$ cat config.mk
export PLATFORM = asap7
export DESIGN_NAME = histo_run_ctrl
export DESIGN_NICKNAME = d
export VERILOG_FILES = /design/src/rtl/histo_ctrl_pkg.sv /design/src/rtl/histo_run_ctrl_run_timer.sv /design/src/rtl/histo_run_ctrl.sv
export SDC_FILE = /design/constraint.sdc
export NUM_CORES = 1
export LEC_CHECK = 0
export BUFFER_PORTS_ARGS = -buffer_cell BUFx2_ASAP7_75t_R
export CAP_MARGIN = 20
export CORE_UTILIZATION = 60
export CORNER = BC
export CTS_CLUSTER_DIAMETER = 40
export DETAILED_ROUTE_END_ITERATION = 10
export PLACE_DENSITY_LB_ADDON = 0.1
export SYNTH_ARGS = -nofsm -noshare
export SYNTH_HDL_FRONTEND = slang
export SYNTH_SLANG_ARGS = --single-unit
$ cat constraint.sdc
# times in ps, capacitances in fF
create_clock -name clkin -period 945 [get_ports clkin]
set_clock_uncertainty 15 [all_clocks]
set_input_delay 47.25 -clock clkin [delete_from_list [all_inputs] [get_ports clkin]]
set_output_delay 47.25 -clock clkin [all_outputs]
set_load 2 [all_outputs]
$ cat src/rtl/histo_ctrl_pkg.sv
// Shared types and constants for the histogram run sequencer.
// Holds the sequencer state encoding, readout word width and header layout.
package histo_ctrl_pkg;

   localparam int         WORD_W    = 32;
   localparam logic [7:0] HDR_MAGIC = 8'hA5;

   typedef enum logic [2:0] {
      ST_IDLE,
      ST_CLEAR,
      ST_WAIT,
      ST_ACQ,
      ST_SETTLE,
      ST_SNAP,
      ST_READ
   } state_t;

   function automatic logic [WORD_W-1:0] mk_header(input logic [15:0] run_cnt,
                                                   input logic [7:0]  nbins);
      return {run_cnt, nbins, HDR_MAGIC};
   endfunction

endpackage

$ cat src/rtl/histo_run_ctrl_run_timer.sv
// Loadable down-counter shared by the WAIT, ACQ and SETTLE phases.
// o_zero is registered and reflects the current count, so it marks the final cycle of a phase.
module run_timer #(
   parameter int W = 32
) (
   input  logic         clkin,
   input  logic         nrst,
   input  logic         i_ld,
   input  logic [W-1:0] i_ld_val,
   input  logic         i_en,
   output logic         o_zero
);

   logic [W-1:0] r_cnt;

   always_ff @(posedge clkin or negedge nrst) begin
      if (!nrst) begin
         r_cnt  <= '0;
         o_zero <= 1'b1;
      end else if (i_ld) begin
         r_cnt  <= i_ld_val;
         o_zero <= (i_ld_val == '0);
      end else if (i_en && !o_zero) begin
         r_cnt  <= r_cnt - 1'b1;
         o_zero <= (r_cnt == W'(1));
      end
   end

endmodule

$ cat src/rtl/histo_run_ctrl.sv
// Acquisition sequencer: clear histogram, count for run_len cycles, snapshot, stream header + bins.
// Readout words advance only on rd_valid && rd_ready; data and last flag hold while stalled.
module histo_run_ctrl
   import histo_ctrl_pkg::*;
#(
   parameter int NBINS      = 8,
   parameter int CLEAR_WAIT = NBINS + 4,
   parameter int SETTLE     = 2
) (
   input  logic                      clkin,
   input  logic                      nrst,
   input  logic                      start,
   input  logic                      abort,
   input  logic                      continuous,
   input  logic [WORD_W-1:0]         run_len,
   input  logic [NBINS*WORD_W-1:0]   histo_in,
   output logic                      resethist,
   output logic                      acquiring,
   output logic                      busy,
   output logic [WORD_W-1:0]         rd_data,
   output logic                      rd_valid,
   input  logic                      rd_ready,
   output logic                      rd_last,
   output logic                      done,
   output logic                      err_len,
   output logic [15:0]               run_count
);

   localparam int IDX_W = $clog2(NBINS + 1);
   localparam logic [WORD_W-1:0] CLEAR_WAIT_M1 = (CLEAR_WAIT > 0) ? WORD_W'(CLEAR_WAIT - 1) : '0;
   localparam logic [WORD_W-1:0] SETTLE_M1     = (SETTLE > 0)     ? WORD_W'(SETTLE - 1)     : '0;

   state_t            r_state;
   logic [WORD_W-1:0] r_run_len;
   logic [IDX_W-1:0]  r_idx;
   logic [WORD_W-1:0] r_snap [NBINS];

   logic              w_tmr_ld;
   logic              w_tmr_en;
   logic [WORD_W-1:0] w_tmr_val;
   logic              w_tmr_zero;
   logic [IDX_W-1:0]  w_nidx;
   logic [WORD_W-1:0] w_words [NBINS+1];

   run_timer #(.W(WORD_W)) u_timer (
      .clkin    (clkin),
      .nrst     (nrst),
      .i_ld     (w_tmr_ld),
      .i_ld_val (w_tmr_val),
      .i_en     (w_tmr_en),
      .o_zero   (w_tmr_zero)
   );

   // Each timed phase is preloaded with (length-1) in the cycle before it starts.
   always_comb begin
      w_tmr_ld  = 1'b0;
      w_tmr_en  = 1'b0;
      w_tmr_val = '0;
      case (r_state)
         ST_CLEAR: begin
            w_tmr_ld  = 1'b1;
            w_tmr_val = CLEAR_WAIT_M1;
         end
         ST_WAIT: begin
            if (w_tmr_zero) begin
               w_tmr_ld  = 1'b1;
               w_tmr_val = r_run_len - 1'b1;
            end else begin
               w_tmr_en = 1'b1;
            end
         end
         ST_ACQ: begin
            if (w_tmr_zero) begin
               w_tmr_ld  = 1'b1;
               w_tmr_val = SETTLE_M1;
            end else begin
               w_tmr_en = 1'b1;
            end
         end
         ST_SETTLE: w_tmr_en = ~w_tmr_zero;
         default: ;
      endcase
   end

   always_comb begin
      w_words[0] = mk_header(run_count, 8'(NBINS));
      for (int i = 0; i < NBINS; i++) begin
         w_words[i+1] = r_snap[i];
      end
   end

   assign w_nidx = r_idx + 1'b1;

   always_ff @(posedge clkin or negedge nrst) begin
      if (!nrst) begin
         r_state   <= ST_IDLE;
         r_run_len <= '0;
         r_idx     <= '0;
         resethist <= 1'b0;
         acquiring <= 1'b0;
         busy      <= 1'b0;
         rd_data   <= '0;
         rd_valid  <= 1'b0;
         rd_last   <= 1'b0;
         done      <= 1'b0;
         err_len   <= 1'b0;
         run_count <= '0;
         for (int i = 0; i < NBINS; i++) begin
            r_snap[i] <= '0;
         end
      end else begin
         resethist <= 1'b0;
         done      <= 1'b0;
         err_len   <= 1'b0;
         if (abort) begin
            r_state   <= ST_IDLE;
            busy      <= 1'b0;
            acquiring <= 1'b0;
            rd_valid  <= 1'b0;
            rd_last   <= 1'b0;
         end else begin
            case (r_state)
               ST_IDLE: begin
                  if (start) begin
                     if (run_len == '0) begin
                        err_len <= 1'b1;
                     end else begin
                        r_run_len <= run_len;
                        r_state   <= ST_CLEAR;
                        resethist <= 1'b1;
                        busy      <= 1'b1;
                     end
                  end
               end
               ST_CLEAR: r_state <= ST_WAIT;
               ST_WAIT: begin
                  if (w_tmr_zero) begin
                     r_state   <= ST_ACQ;
                     acquiring <= 1'b1;
                  end
               end
               ST_ACQ: begin
                  if (w_tmr_zero) begin
                     acquiring <= 1'b0;
                     r_state   <= (SETTLE == 0) ? ST_SNAP : ST_SETTLE;
                  end
               end
               ST_SETTLE: begin
                  if (w_tmr_zero) r_state <= ST_SNAP;
               end
               ST_SNAP: begin
                  for (int i = 0; i < NBINS; i++) begin
                     r_snap[i] <= histo_in[i*WORD_W +: WORD_W];
                  end
                  r_state  <= ST_READ;
                  r_idx    <= '0;
                  rd_data  <= w_words[0];
                  rd_valid <= 1'b1;
                  rd_last  <= 1'b0;
               end
               ST_READ: begin
                  if (rd_valid && rd_ready) begin
                     if (rd_last) begin
                        rd_valid  <= 1'b0;
                        rd_last   <= 1'b0;
                        run_count <= run_count + 1'b1;
                        if (continuous) begin
                           r_state   <= ST_CLEAR;
                           resethist <= 1'b1;
                        end else begin
                           r_state <= ST_IDLE;
                           busy    <= 1'b0;
                           done    <= 1'b1;
                        end
                     end else begin
                        r_idx   <= w_nidx;
                        rd_data <= w_words[w_nidx];
                        rd_last <= (w_nidx == IDX_W'(NBINS));
                     end
                  end
               end
               default: r_state <= ST_IDLE;
            endcase
         end
      end
   end

endmodule

=== After elaboration in Yosys (flattened, before gate mapping) ===
Index checks and enable logic that the tools add are counted.

* $add $sub $neg: 4
* Bitwise gates (word level): 4
* Reduce and logical (&&, ||, !) cells: 21
* Muxes and demuxes: 65
* Eq/ne operators: 18
* Order comparisons: 1

{| class="wikitable"
|+ Operators with widths
! kind !! count
|-
| two-way mux 32 bit || 7
|-
| binary-select mux 32 bit (select 4 bit) || 1
|-
| case mux 32 bit (3 select lines) || 1
|-
| zero test 32 bit || 2
|-
| case mux 32 bit (2 select lines) || 1
|-
| subtractor 32 x 1 -> 32 bit (second input constant) || 2
|-
| two-way mux 1 bit || 36
|-
| == test 32 x 1 -> 1 bit (second input constant) || 1
|-
| two-way mux 3 bit || 8
|-
| case mux 3 bit (7 select lines) || 1
|-
| adder 16 x 1 -> 16 bit (second input constant) || 1
|-
| inequality test 3 bit (second input constant) || 5
|-
| case mux 1 bit (2 select lines) || 7
|-
| AND reduction 4 bit || 3
|-
| == test 3 bit (second input constant) || 3
|-
| inequality test 3 x 2 -> 1 bit (second input constant) || 3
|-
| nonzero test 3 bit || 3
|-
| two-way mux 4 bit || 2
|-
| case mux 4 bit (2 select lines) || 1
|-
| AND reduction 7 bit || 1
|-
| == test 3 x 2 -> 1 bit (second input constant) || 2
|-
| AND reduction 3 bit || 2
|-
| AND reduction 6 bit || 1
|-
| >= comparator 5 bit (second input constant) || 1
|-
| other kinds (12) || 18
|}

* Bits in registers: 383
* Input bits: 294
* Logic and storage cells: 135
* Output and inout port bits: 55

=== Longest topological paths before layout ===
Gate-level depths: netlist (run 1).

* Depth in word-level cells: 8
* Depth in mapped cells: 10
* Depth with buffers taken out: 7

=== Cells and area by module ===
Synthesis (run 1) repeated with hierarchy kept, for this count alone.

* Cells, all modules: 1938
* Area total of the unflattened synthesis: 291.600 sq um

{| class="wikitable"
|+ Modules (own cells, without submodules)
! module !! seq. area each (sq um) !! area each (sq um) !! instances !! cells an instance
|-
| histo_run_ctrl || 132.678 || 260.443 || 1 || 1729
|-
| run_timer || 12.510 || 31.157 || 1 || 209
|}

=== Worst setup path after synthesis (run 1) ===
No wires, ideal clock.

* Path type: reg-to-reg
* From: reg r_state[0]
* To: reg run_count[15]
* Cell stages (with the launch flop): 9
* Required time: 914.7 ps
* Arrival: 290.3 ps
* Path slack: 624.4 ps
* Clock period less this slack: 320.6 ps
* Buffers on the path: 1
* Setup time: 15.3 ps
* Path through: DFFASRHQNx1 > INVx5 > OR5x1 > OR5x1 > OR5x1 > OR3x1 > BUFx3 > OR5x1 > XNOR2x1

* Cells in the longest elaborated chain, start to end: 2

{| class="wikitable"
|+ Ends and longest elaborated chain
! element !! line !! source
|-
| start: declaration || histo_run_ctrl.sv:33 || <nowiki>state_t r_state;</nowiki>
|-
| start signal: assignment || histo_run_ctrl.sv:145 || <nowiki>r_state <= (SETTLE == 0) ? ST_SNAP : ST_SETTLE;</nowiki>
|-
| == test 3 bit || histo_run_ctrl.sv:122 || <nowiki>case (r_state)</nowiki>
|-
| AND reduction 4 bit (no line) || n/a ||
|-
| end signal: assignment || histo_run_ctrl.sv:166 || <nowiki>run_count <= run_count + 1'b1;</nowiki>
|-
| end: declaration || histo_run_ctrl.sv:26 || <nowiki>output logic [15:0] run_count</nowiki>
|}

No other way between the ends.
A chain may end at the register's enable or synchronous reset.

=== Worst setup path after layout (run 1) ===
* From: reg r_state[2]
* To: reg r_snap[170] (netlist name)

* Cells in the longest elaborated chain, start to end: 2

{| class="wikitable"
|+ Ends and longest elaborated chain
! element !! line !! source
|-
| == test 3 bit || histo_run_ctrl.sv:122 ||
|-
| AND reduction 2 bit (no line) || n/a ||
|-
| end signal: indexed assignment || histo_run_ctrl.sv:153 || <nowiki>r_snap[i] <= histo_in[i*WORD_W +: WORD_W];</nowiki>
|-
| end: declaration || histo_run_ctrl.sv:36 || <nowiki>logic [WORD_W-1:0] r_snap [NBINS];</nowiki>
|}

No other way between the ends.

==> results of run 1 <==
==> metal layers <==
metal / share of wire (%) / wire length (um) / up-vias / global-route usage [%]
M6: 0.19 / 19 / 4 / 0
M4: 17 / 1660 / 558 / 5.67
M5: 6.5 / 653 / 16 / 5.40
M7: 0.15 / 15 / - / 0
M3: 52 / 5220 / 3632 / 40.2
M2: 24 / 2430 / 14397 / 38.4
M1: - / - / 9245 / -
==> worst max-delay path, cell delays in order, from the launching register on <==
cell,delay [ps]
DFFASRHQNx1,72
NOR2x1,25
AND3x4,66
BUFx6f,71
NOR2x1,23
AO21x1,19
BUFx2,15
==> final cells by class <==
class	instances	area share, %
flip-flops and latches	383	36.4
multi-input cells	1276	32.3
repair buffers	1222	22.6
tie cells	383	4.20
clock buffers	25	1.80
well taps	160	1.17
inverters	93	1.03
clock inverters	12	0.464
==> cells in the mapped netlist (11+ instances only) <==
library cell | number | area [um^2]
XNOR2x2 | 34 | 5.45
AO32x1 | 22 | 2.57
AND5x1 | 12 | 1.40
DFFASRHQNx1 | 383 | 145
OA22x2 | 62 | 9.04
OA21x2 | 65 | 6.63
OAI22x1 | 15 | 2.19
NAND2x1 | 40 | 3.50
INVx1 | 92 | 4.02
OA33x2 | 11 | 1.60
OA211x2 | 39 | 4.55
OAI21x1 | 21 | 2.45
AND3x1 | 60 | 5.25
AND4x1 | 32 | 3.27
OR4x1 | 11 | 1.12
OR3x1 | 44 | 3.85
AO221x1 | 18 | 2.62
AOI21x1 | 19 | 2.22
AO21x1 | 357 | 31.2
NOR2x1 | 298 | 26.1
BUFx2 | 141 | 10.3
AO22x1 | 22 | 2.89
AND2x2 | 45 | 3.94
==> report_power, final <==
| group | internal, mW | switching, mW | leakage, nW | total (mW) |
|---|---|---|---|---|
| registers | 0.983 | 0.272 | 47.3 | 1.26 |
| clock network | 0.226 | 0.237 | 8.17 | 0.463 |
| logic | 0.700 | 0.506 | 171 | 1.21 |
| total | 1.91 | 1.01 | 226 | 2.92 |
==> worst paths after layout <==
check | endpoint | slack [ps] | start | depth (start not counted)
setup reg to reg | r_snap[170] | 501 | r_state[2] | 6
hold reg to reg | u_timer.r_cnt[23] | 24 | u_timer.r_cnt[23] | 1
setup / recovery | r_snap[170] | 501 | r_state[2] | 6
max in group asynchronous | u_timer.o_zero | 764 | nrst | 5
hold / removal | r_snap[220] | 1 | histo_in[60] | 4
min in group asynchronous | r_snap[195] | 12 | nrst | 5
==> registers in the layout, indices dropped and copies added (netlist names) <==
name / flops
acquiring: 1
busy: 1
done: 1
err_len: 1
r_idx: 4
r_run_len: 32
r_snap: 256
r_state: 3
rd_data: 32
rd_last: 1
rd_valid: 1
resethist: 1
run_count: 16
u_timer.o_zero: 1
u_timer.r_cnt: 32
==> kinds of logic after synthesis <==
family	share of synthesized area (%)
and+or+nand+nor	17.9
AOI/OAI and AO/OA	24.6
xor gates and xnor gates	2.19
DFF	50.3
other	0.0152
buffers and inverters	5.02
==> timing repair <==
| item | CTS | global route |
|---|---|---|
| endpoints found under the setup margin | 0 | 0 |
| gates resized for setup | 0 | 0 |
| hold endpoints to repair | 353 | 172 |
| hold buffers | 540 | 323 |
| setup buffers | 0 | 0 |
==> impl_metrics.env, run 1 <==
export IMPL_status="completed"
export IMPL_finalHoldWorstSlack_ps=0.999
export IMPL_finalWorstPathRequiredPeriod_ps=444
export IMPL_crit_required_ps=984
export IMPL_yosysSeqAreaShare_pct=50.3
export IMPL_ys_flop_type="DFFASRHQNx1"
export IMPL_holdCritPathClass="in2reg"
export IMPL_drv_slew=0
export IMPL_setup_tns_ps=0
export IMPL_powerDensity_nw_per_um2=7330
export IMPL_clock_latency_ps=74
export IMPL_setup_viol=0
export IMPL_wl_per_cell_um=2.81
export IMPL_yosysWarnings=1
export IMPL_final_cell_mix="BUFx2 (1210), DFFASRHQNx1 (383), TIEHIx1 (383), AO21x1 (357), NOR2x1 (298)"
export IMPL_multi_input_area_um2=129
export IMPL_stdcell_area_um2=399
export IMPL_drt_iter0_markers=913
export IMPL_place_area_um2=326
export IMPL_dp_hpwl_um=5990
export IMPL_dp_cells=2652
export IMPL_drive_gt1_share_pct=45.4
export IMPL_route_vias_total=27852
export IMPL_die_h_um=23.9
export IMPL_die_x_um=23.9
export IMPL_avgSynthCellArea_um2=0.152
export IMPL_async_reset_ff_share_pct=100
export IMPL_ys_types=39
export IMPL_grt_pass1_vias=22609
export IMPL_start_util_pct=61.1
export IMPL_grt_pass1_wl_um=13000
export IMPL_via_per_inst=7.84
export IMPL_drt_total_wl_um=10000
export IMPL_fillCellCount=1698
export IMPL_layout_cells_non_filler=3554
export IMPL_syn_inst=1895
export IMPL_path_max_fanout=110
export IMPL_endpoint_kind="flop"
export IMPL_num_io_pins=349
export IMPL_drc=0
export IMPL_grt_overflow=0
export IMPL_vdd_drop_max_uv=6110
export IMPL_timing_final_crit_share_pct=46.9
export IMPL_fin_ws_ps=501
export IMPL_syn_to_final_growth_pct=38.2
export IMPL_post_route_util_pct=84.4
export IMPL_seq_area_um2=145
export IMPL_postRouteAntennaNets=0
export IMPL_max_freq_mhz=2250
export IMPL_core_rowCount=80
export IMPL_cts_tree="built"
export IMPL_cts_root_buffer="BUFx8"
export IMPL_dp_slack_ps=569
export IMPL_htreeDepth=1
export IMPL_cp_start_kind="flop"
export IMPL_relSlewSlack_pct=1.04
export IMPL_path_class="reg2reg"
export IMPL_drv_cap=0
export IMPL_power_leakage_nw=226
export IMPL_tightest_slew_ps=317
export IMPL_grt_max_degree=156
export IMPL_drt_pass1_iterations=6
export IMPL_track_usage_pct=18.3
export IMPL_mostFrequentLayoutCell="BUFx2"
export IMPL_finalPower_mw=2.92
export IMPL_coreArea_um2=472
export IMPL_die_area_um2=573
export IMPL_netlist_area_um2=288
export IMPL_cts_buffer_depth=3
export IMPL_port_buffers=348
export IMPL_hold_viol=0
export IMPL_ys_ff_latch=383
export IMPL_arrival_ps=483
export IMPL_n_antenna_cell=0
export IMPL_nets=3674
export IMPL_cts_made_buffers=21
export IMPL_gp_congestion=0.649
export IMPL_cts_sinks=383
export IMPL_path_clk_slew_ps=16
export IMPL_rsz0062_at_grt="no"
Note: power is estimated with default switching activity, not from simulation.
==> run 2: changes to the inputs <==
--- a/config.mk
+++ b/config.mk
@@ -5,9 +5,10 @@
 export SDC_FILE = /design/constraint.sdc
 export NUM_CORES = 1
 export LEC_CHECK = 0
+export ABC_AREA = 1
 export BUFFER_PORTS_ARGS = -buffer_cell BUFx2_ASAP7_75t_R
 export CAP_MARGIN = 20
-export CORE_UTILIZATION = 60
+export CORE_UTILIZATION = 53
 export CORNER = BC
 export CTS_CLUSTER_DIAMETER = 40
 export DETAILED_ROUTE_END_ITERATION = 10
==> constraint.sdc (replaced) <==
# times in ps, capacitances in fF
create_clock -name clkin -period 375 [get_ports clkin]
set_clock_uncertainty 15 [all_clocks]
set_input_delay 18.75 -clock clkin [delete_from_list [all_inputs] [get_ports clkin]]
set_output_delay 18.75 -clock clkin [all_outputs]
set_load 2 [all_outputs]
==> impl_metrics.env, run 2 <==
export IMPL_status="complete, but fails checks"
export IMPL_violations="negative hold slack"
export IMPL_grt_max_degree=106
export IMPL_drv_slew=0
export IMPL_n_antenna_cell=0
export IMPL_arrival_ps=389
export IMPL_syn_inst=2066
export IMPL_netlist_top_cells_area="DFFASRHQNx1 (48%), NOR2x1 (11%), AO21x1 (10%)"
export IMPL_nets=4300
export IMPL_mostFrequentLayoutCell="BUFx2"
export IMPL_yosysTopAreaCell="DFFASRHQNx1"
export IMPL_htreeDepth=1
export IMPL_route_vias_total=30150
export IMPL_holdCritPathClass="in2reg"
export IMPL_power_leakage_nw=228
export IMPL_finalWorstPathRequiredPeriod_ps=346
export IMPL_gp_congestion=0.603
export IMPL_yosysSeqAreaShare_pct=47.7
export IMPL_rsz0062_at_grt="no"
export IMPL_cp_slowest_cell="INVx1"
export IMPL_wl_m3_um=5530
export IMPL_clock_latency_ps=75
export IMPL_crit_required_ps=417
export IMPL_drt_pass1_iterations=4
export IMPL_powerDensity_nw_per_um2=19800
export IMPL_rr_worst_depth=9
export IMPL_cts_buffer_depth=3
export IMPL_tightest_slew_ps=190
export IMPL_r2r_slack_ps=29
export IMPL_drt_total_wl_um=10800
export IMPL_cp_start_kind="flop"
export IMPL_drt_iter0_markers=1006
export IMPL_timing_critical_path_from="r_idx[1]"
export IMPL_num_io_pins=349
export IMPL_relSlewSlack_pct=40.6
export IMPL_setup_viol=0
export IMPL_drive_gt1_share_pct=48.5
export IMPL_synth_top_area_share_pct=47.7
export IMPL_die_x_um=26.0
export IMPL_netlist_area_um2=305
export IMPL_critical_path_max_stage_delay_ps=58
export IMPL_path_class="reg2reg"
export IMPL_core_rowCount=88
export IMPL_coreArea_um2=568
export IMPL_route_m4_wl_um=1760
export IMPL_die_area_um2=674
export IMPL_cts_sinks=383
export IMPL_whs_path_depth=5
export IMPL_finalHoldWorstSlack_ps=-23.8
export IMPL_cts_root_buffer="BUFx8"
export IMPL_final_cell_mix="BUFx2 (1632), NOR2x1 (383), DFFASRHQNx1 (383), TIEHIx1 (383), AO21x1 (356)"
export IMPL_timing_final_crit_share_pct=92.4
export IMPL_ys_flop_type="DFFASRHQNx1"
export IMPL_wl_m2_um=3030
export IMPL_grt_pass1_vias=22840
export IMPL_syn_to_final_growth_pct=47.1
export IMPL_yosysWarnings=1
export IMPL_finalPower_mw=8.89
export IMPL_avgSynthCellArea_um2=0.147
export IMPL_cts_made_buffers=21
export IMPL_die_h_um=26.0
export IMPL_crit_top_cell="OAI21x1"
export IMPL_postRouteAntennaNets=0
export IMPL_ys_ff_latch=383
export IMPL_drc=0
export IMPL_dp_hpwl_um=6330
export IMPL_crit_path_end="rd_data[26]"
export IMPL_vdd_drop_max_uv=7970
export IMPL_wl_per_cell_um=2.58
export IMPL_setup_tns_ps=0
export IMPL_largest_reg_flops=256
export IMPL_path_clk_slew_ps=21
export IMPL_start_util_pct=53.6
export IMPL_grt_pass1_wl_um=13100
export IMPL_track_usage_pct=15.5
export IMPL_path_max_fanout=22
export IMPL_cts_tree="built"
export IMPL_max_freq_mhz=2890
export IMPL_r2r_start="r_idx[1]"
export IMPL_top_register="r_snap"
export IMPL_rr_endpoint="rd_data[26]"
export IMPL_yosys_top_cells_count="NOR2x1 (384), DFFASRHQNx1 (383), AO21x1 (356), INVx1 (137), BUFx2 (122)"
export IMPL_endpoint_kind="flop"
export IMPL_async_reset_ff_share_pct=100
export IMPL_hold_viol=109
export IMPL_path_cells="BUFx6f > NOR2x2 > NAND2x1 > XOR2x2 > INVx1 > AOI21x1 > OAI21x1 > AO21x1 > OAI21x1"
export IMPL_port_buffers=348
export IMPL_ys_types=42
export IMPL_grt_overflow=0
export IMPL_synth_most_common_cell="NOR2x1"
export IMPL_via_per_inst=7.19
export IMPL_drv_cap=0
[run 2: cell families (layout without fill, tap and decap cells)]
kind of cell / Yosys count / in the layout / synth area share, %
AOI/OAI and AO/OA: 713 / 713 / 24.7
and+or+nand+nor: 649 / 649 / 20.0
DFF: 383 / 383 / 47.7
buffers and inverters: 280 / 1852 / 5.55
xor gates and xnor gates: 40 / 40 / 2.13
other: 1 / 383 / 0.0144
[run 2: worst min-delay path by stage]
stage,start,endpoint
final,histo_in[225],r_snap[1]
after global routing,histo_in[225],r_snap[1]
after CTS,histo_in[246],r_snap[22]
after detailed placement,nrst,done
after global placement,nrst,done
after floorplan,nrst,u_timer.o_zero
[run 2: repair_timing]
item,in CTS,in global routing
hold buffers,583,701
setup buffers,0,0
endpoints found under the hold margin,579,311
gates resized for setup,0,0
[run 2: cell type report]
cell class	count	area (um^2)
clock buffer	29	7.71
clock inverter	8	0.714
fill	2283	120
inverter	144	6.43
multi-input combinational	1402	143
sequential	383	145
tap	176	5.13
tie	383	16.8
timing repair buffer	1671	124
[run 2: critical path: cells and delay by family, from the launching register on]
| kind | cells | cell delay, ps |
|---|---|---|
| AND/OR/NAND/NOR | 2 | 65 |
| flip-flops | 1 | 43 |
| AO/OA/AOI/OAI | 4 | 65 |
| XOR/XNOR | 1 | 46 |
| buffers and inverters | 2 | 80 |
[run 2: stage by stage]
stage          hold slack [ps]  utilization (%)  cells  worst slack, ps  instance area (um^2)
3_3_place_gp              13.9             60.9   2875             51.9                   346
2_1_floorplan            -22.0                -   2448              122                   321
4_1_cts                  -58.0             69.8   3495             45.2                   397
5_1_grt                  -24.3             78.8   4196             28.3                   448
6_report                 -23.8             78.8   4196             28.5                   448
3_5_place_dp              11.1             60.9   2875             49.8                   346
[run 2: metal layers]
metal,track usage (%),up-vias,share of wire [%]
M1,-,10474,-
M2,35.8,15867,28
M3,32.9,3372,51
M4,4.63,435,16
M5,2.47,2,4.5
M6,0,0,0.0093
M7,0,-,0
[run 2: power by group]
group | switching (mW) | total [mW] | internal (mW) | leakage [nW]
clock | 0.572 | 1.16 | 0.591 | 8.13
combinational | 2.06 | 4.45 | 2.39 | 175
sequential | 0.737 | 3.28 | 2.54 | 44.9
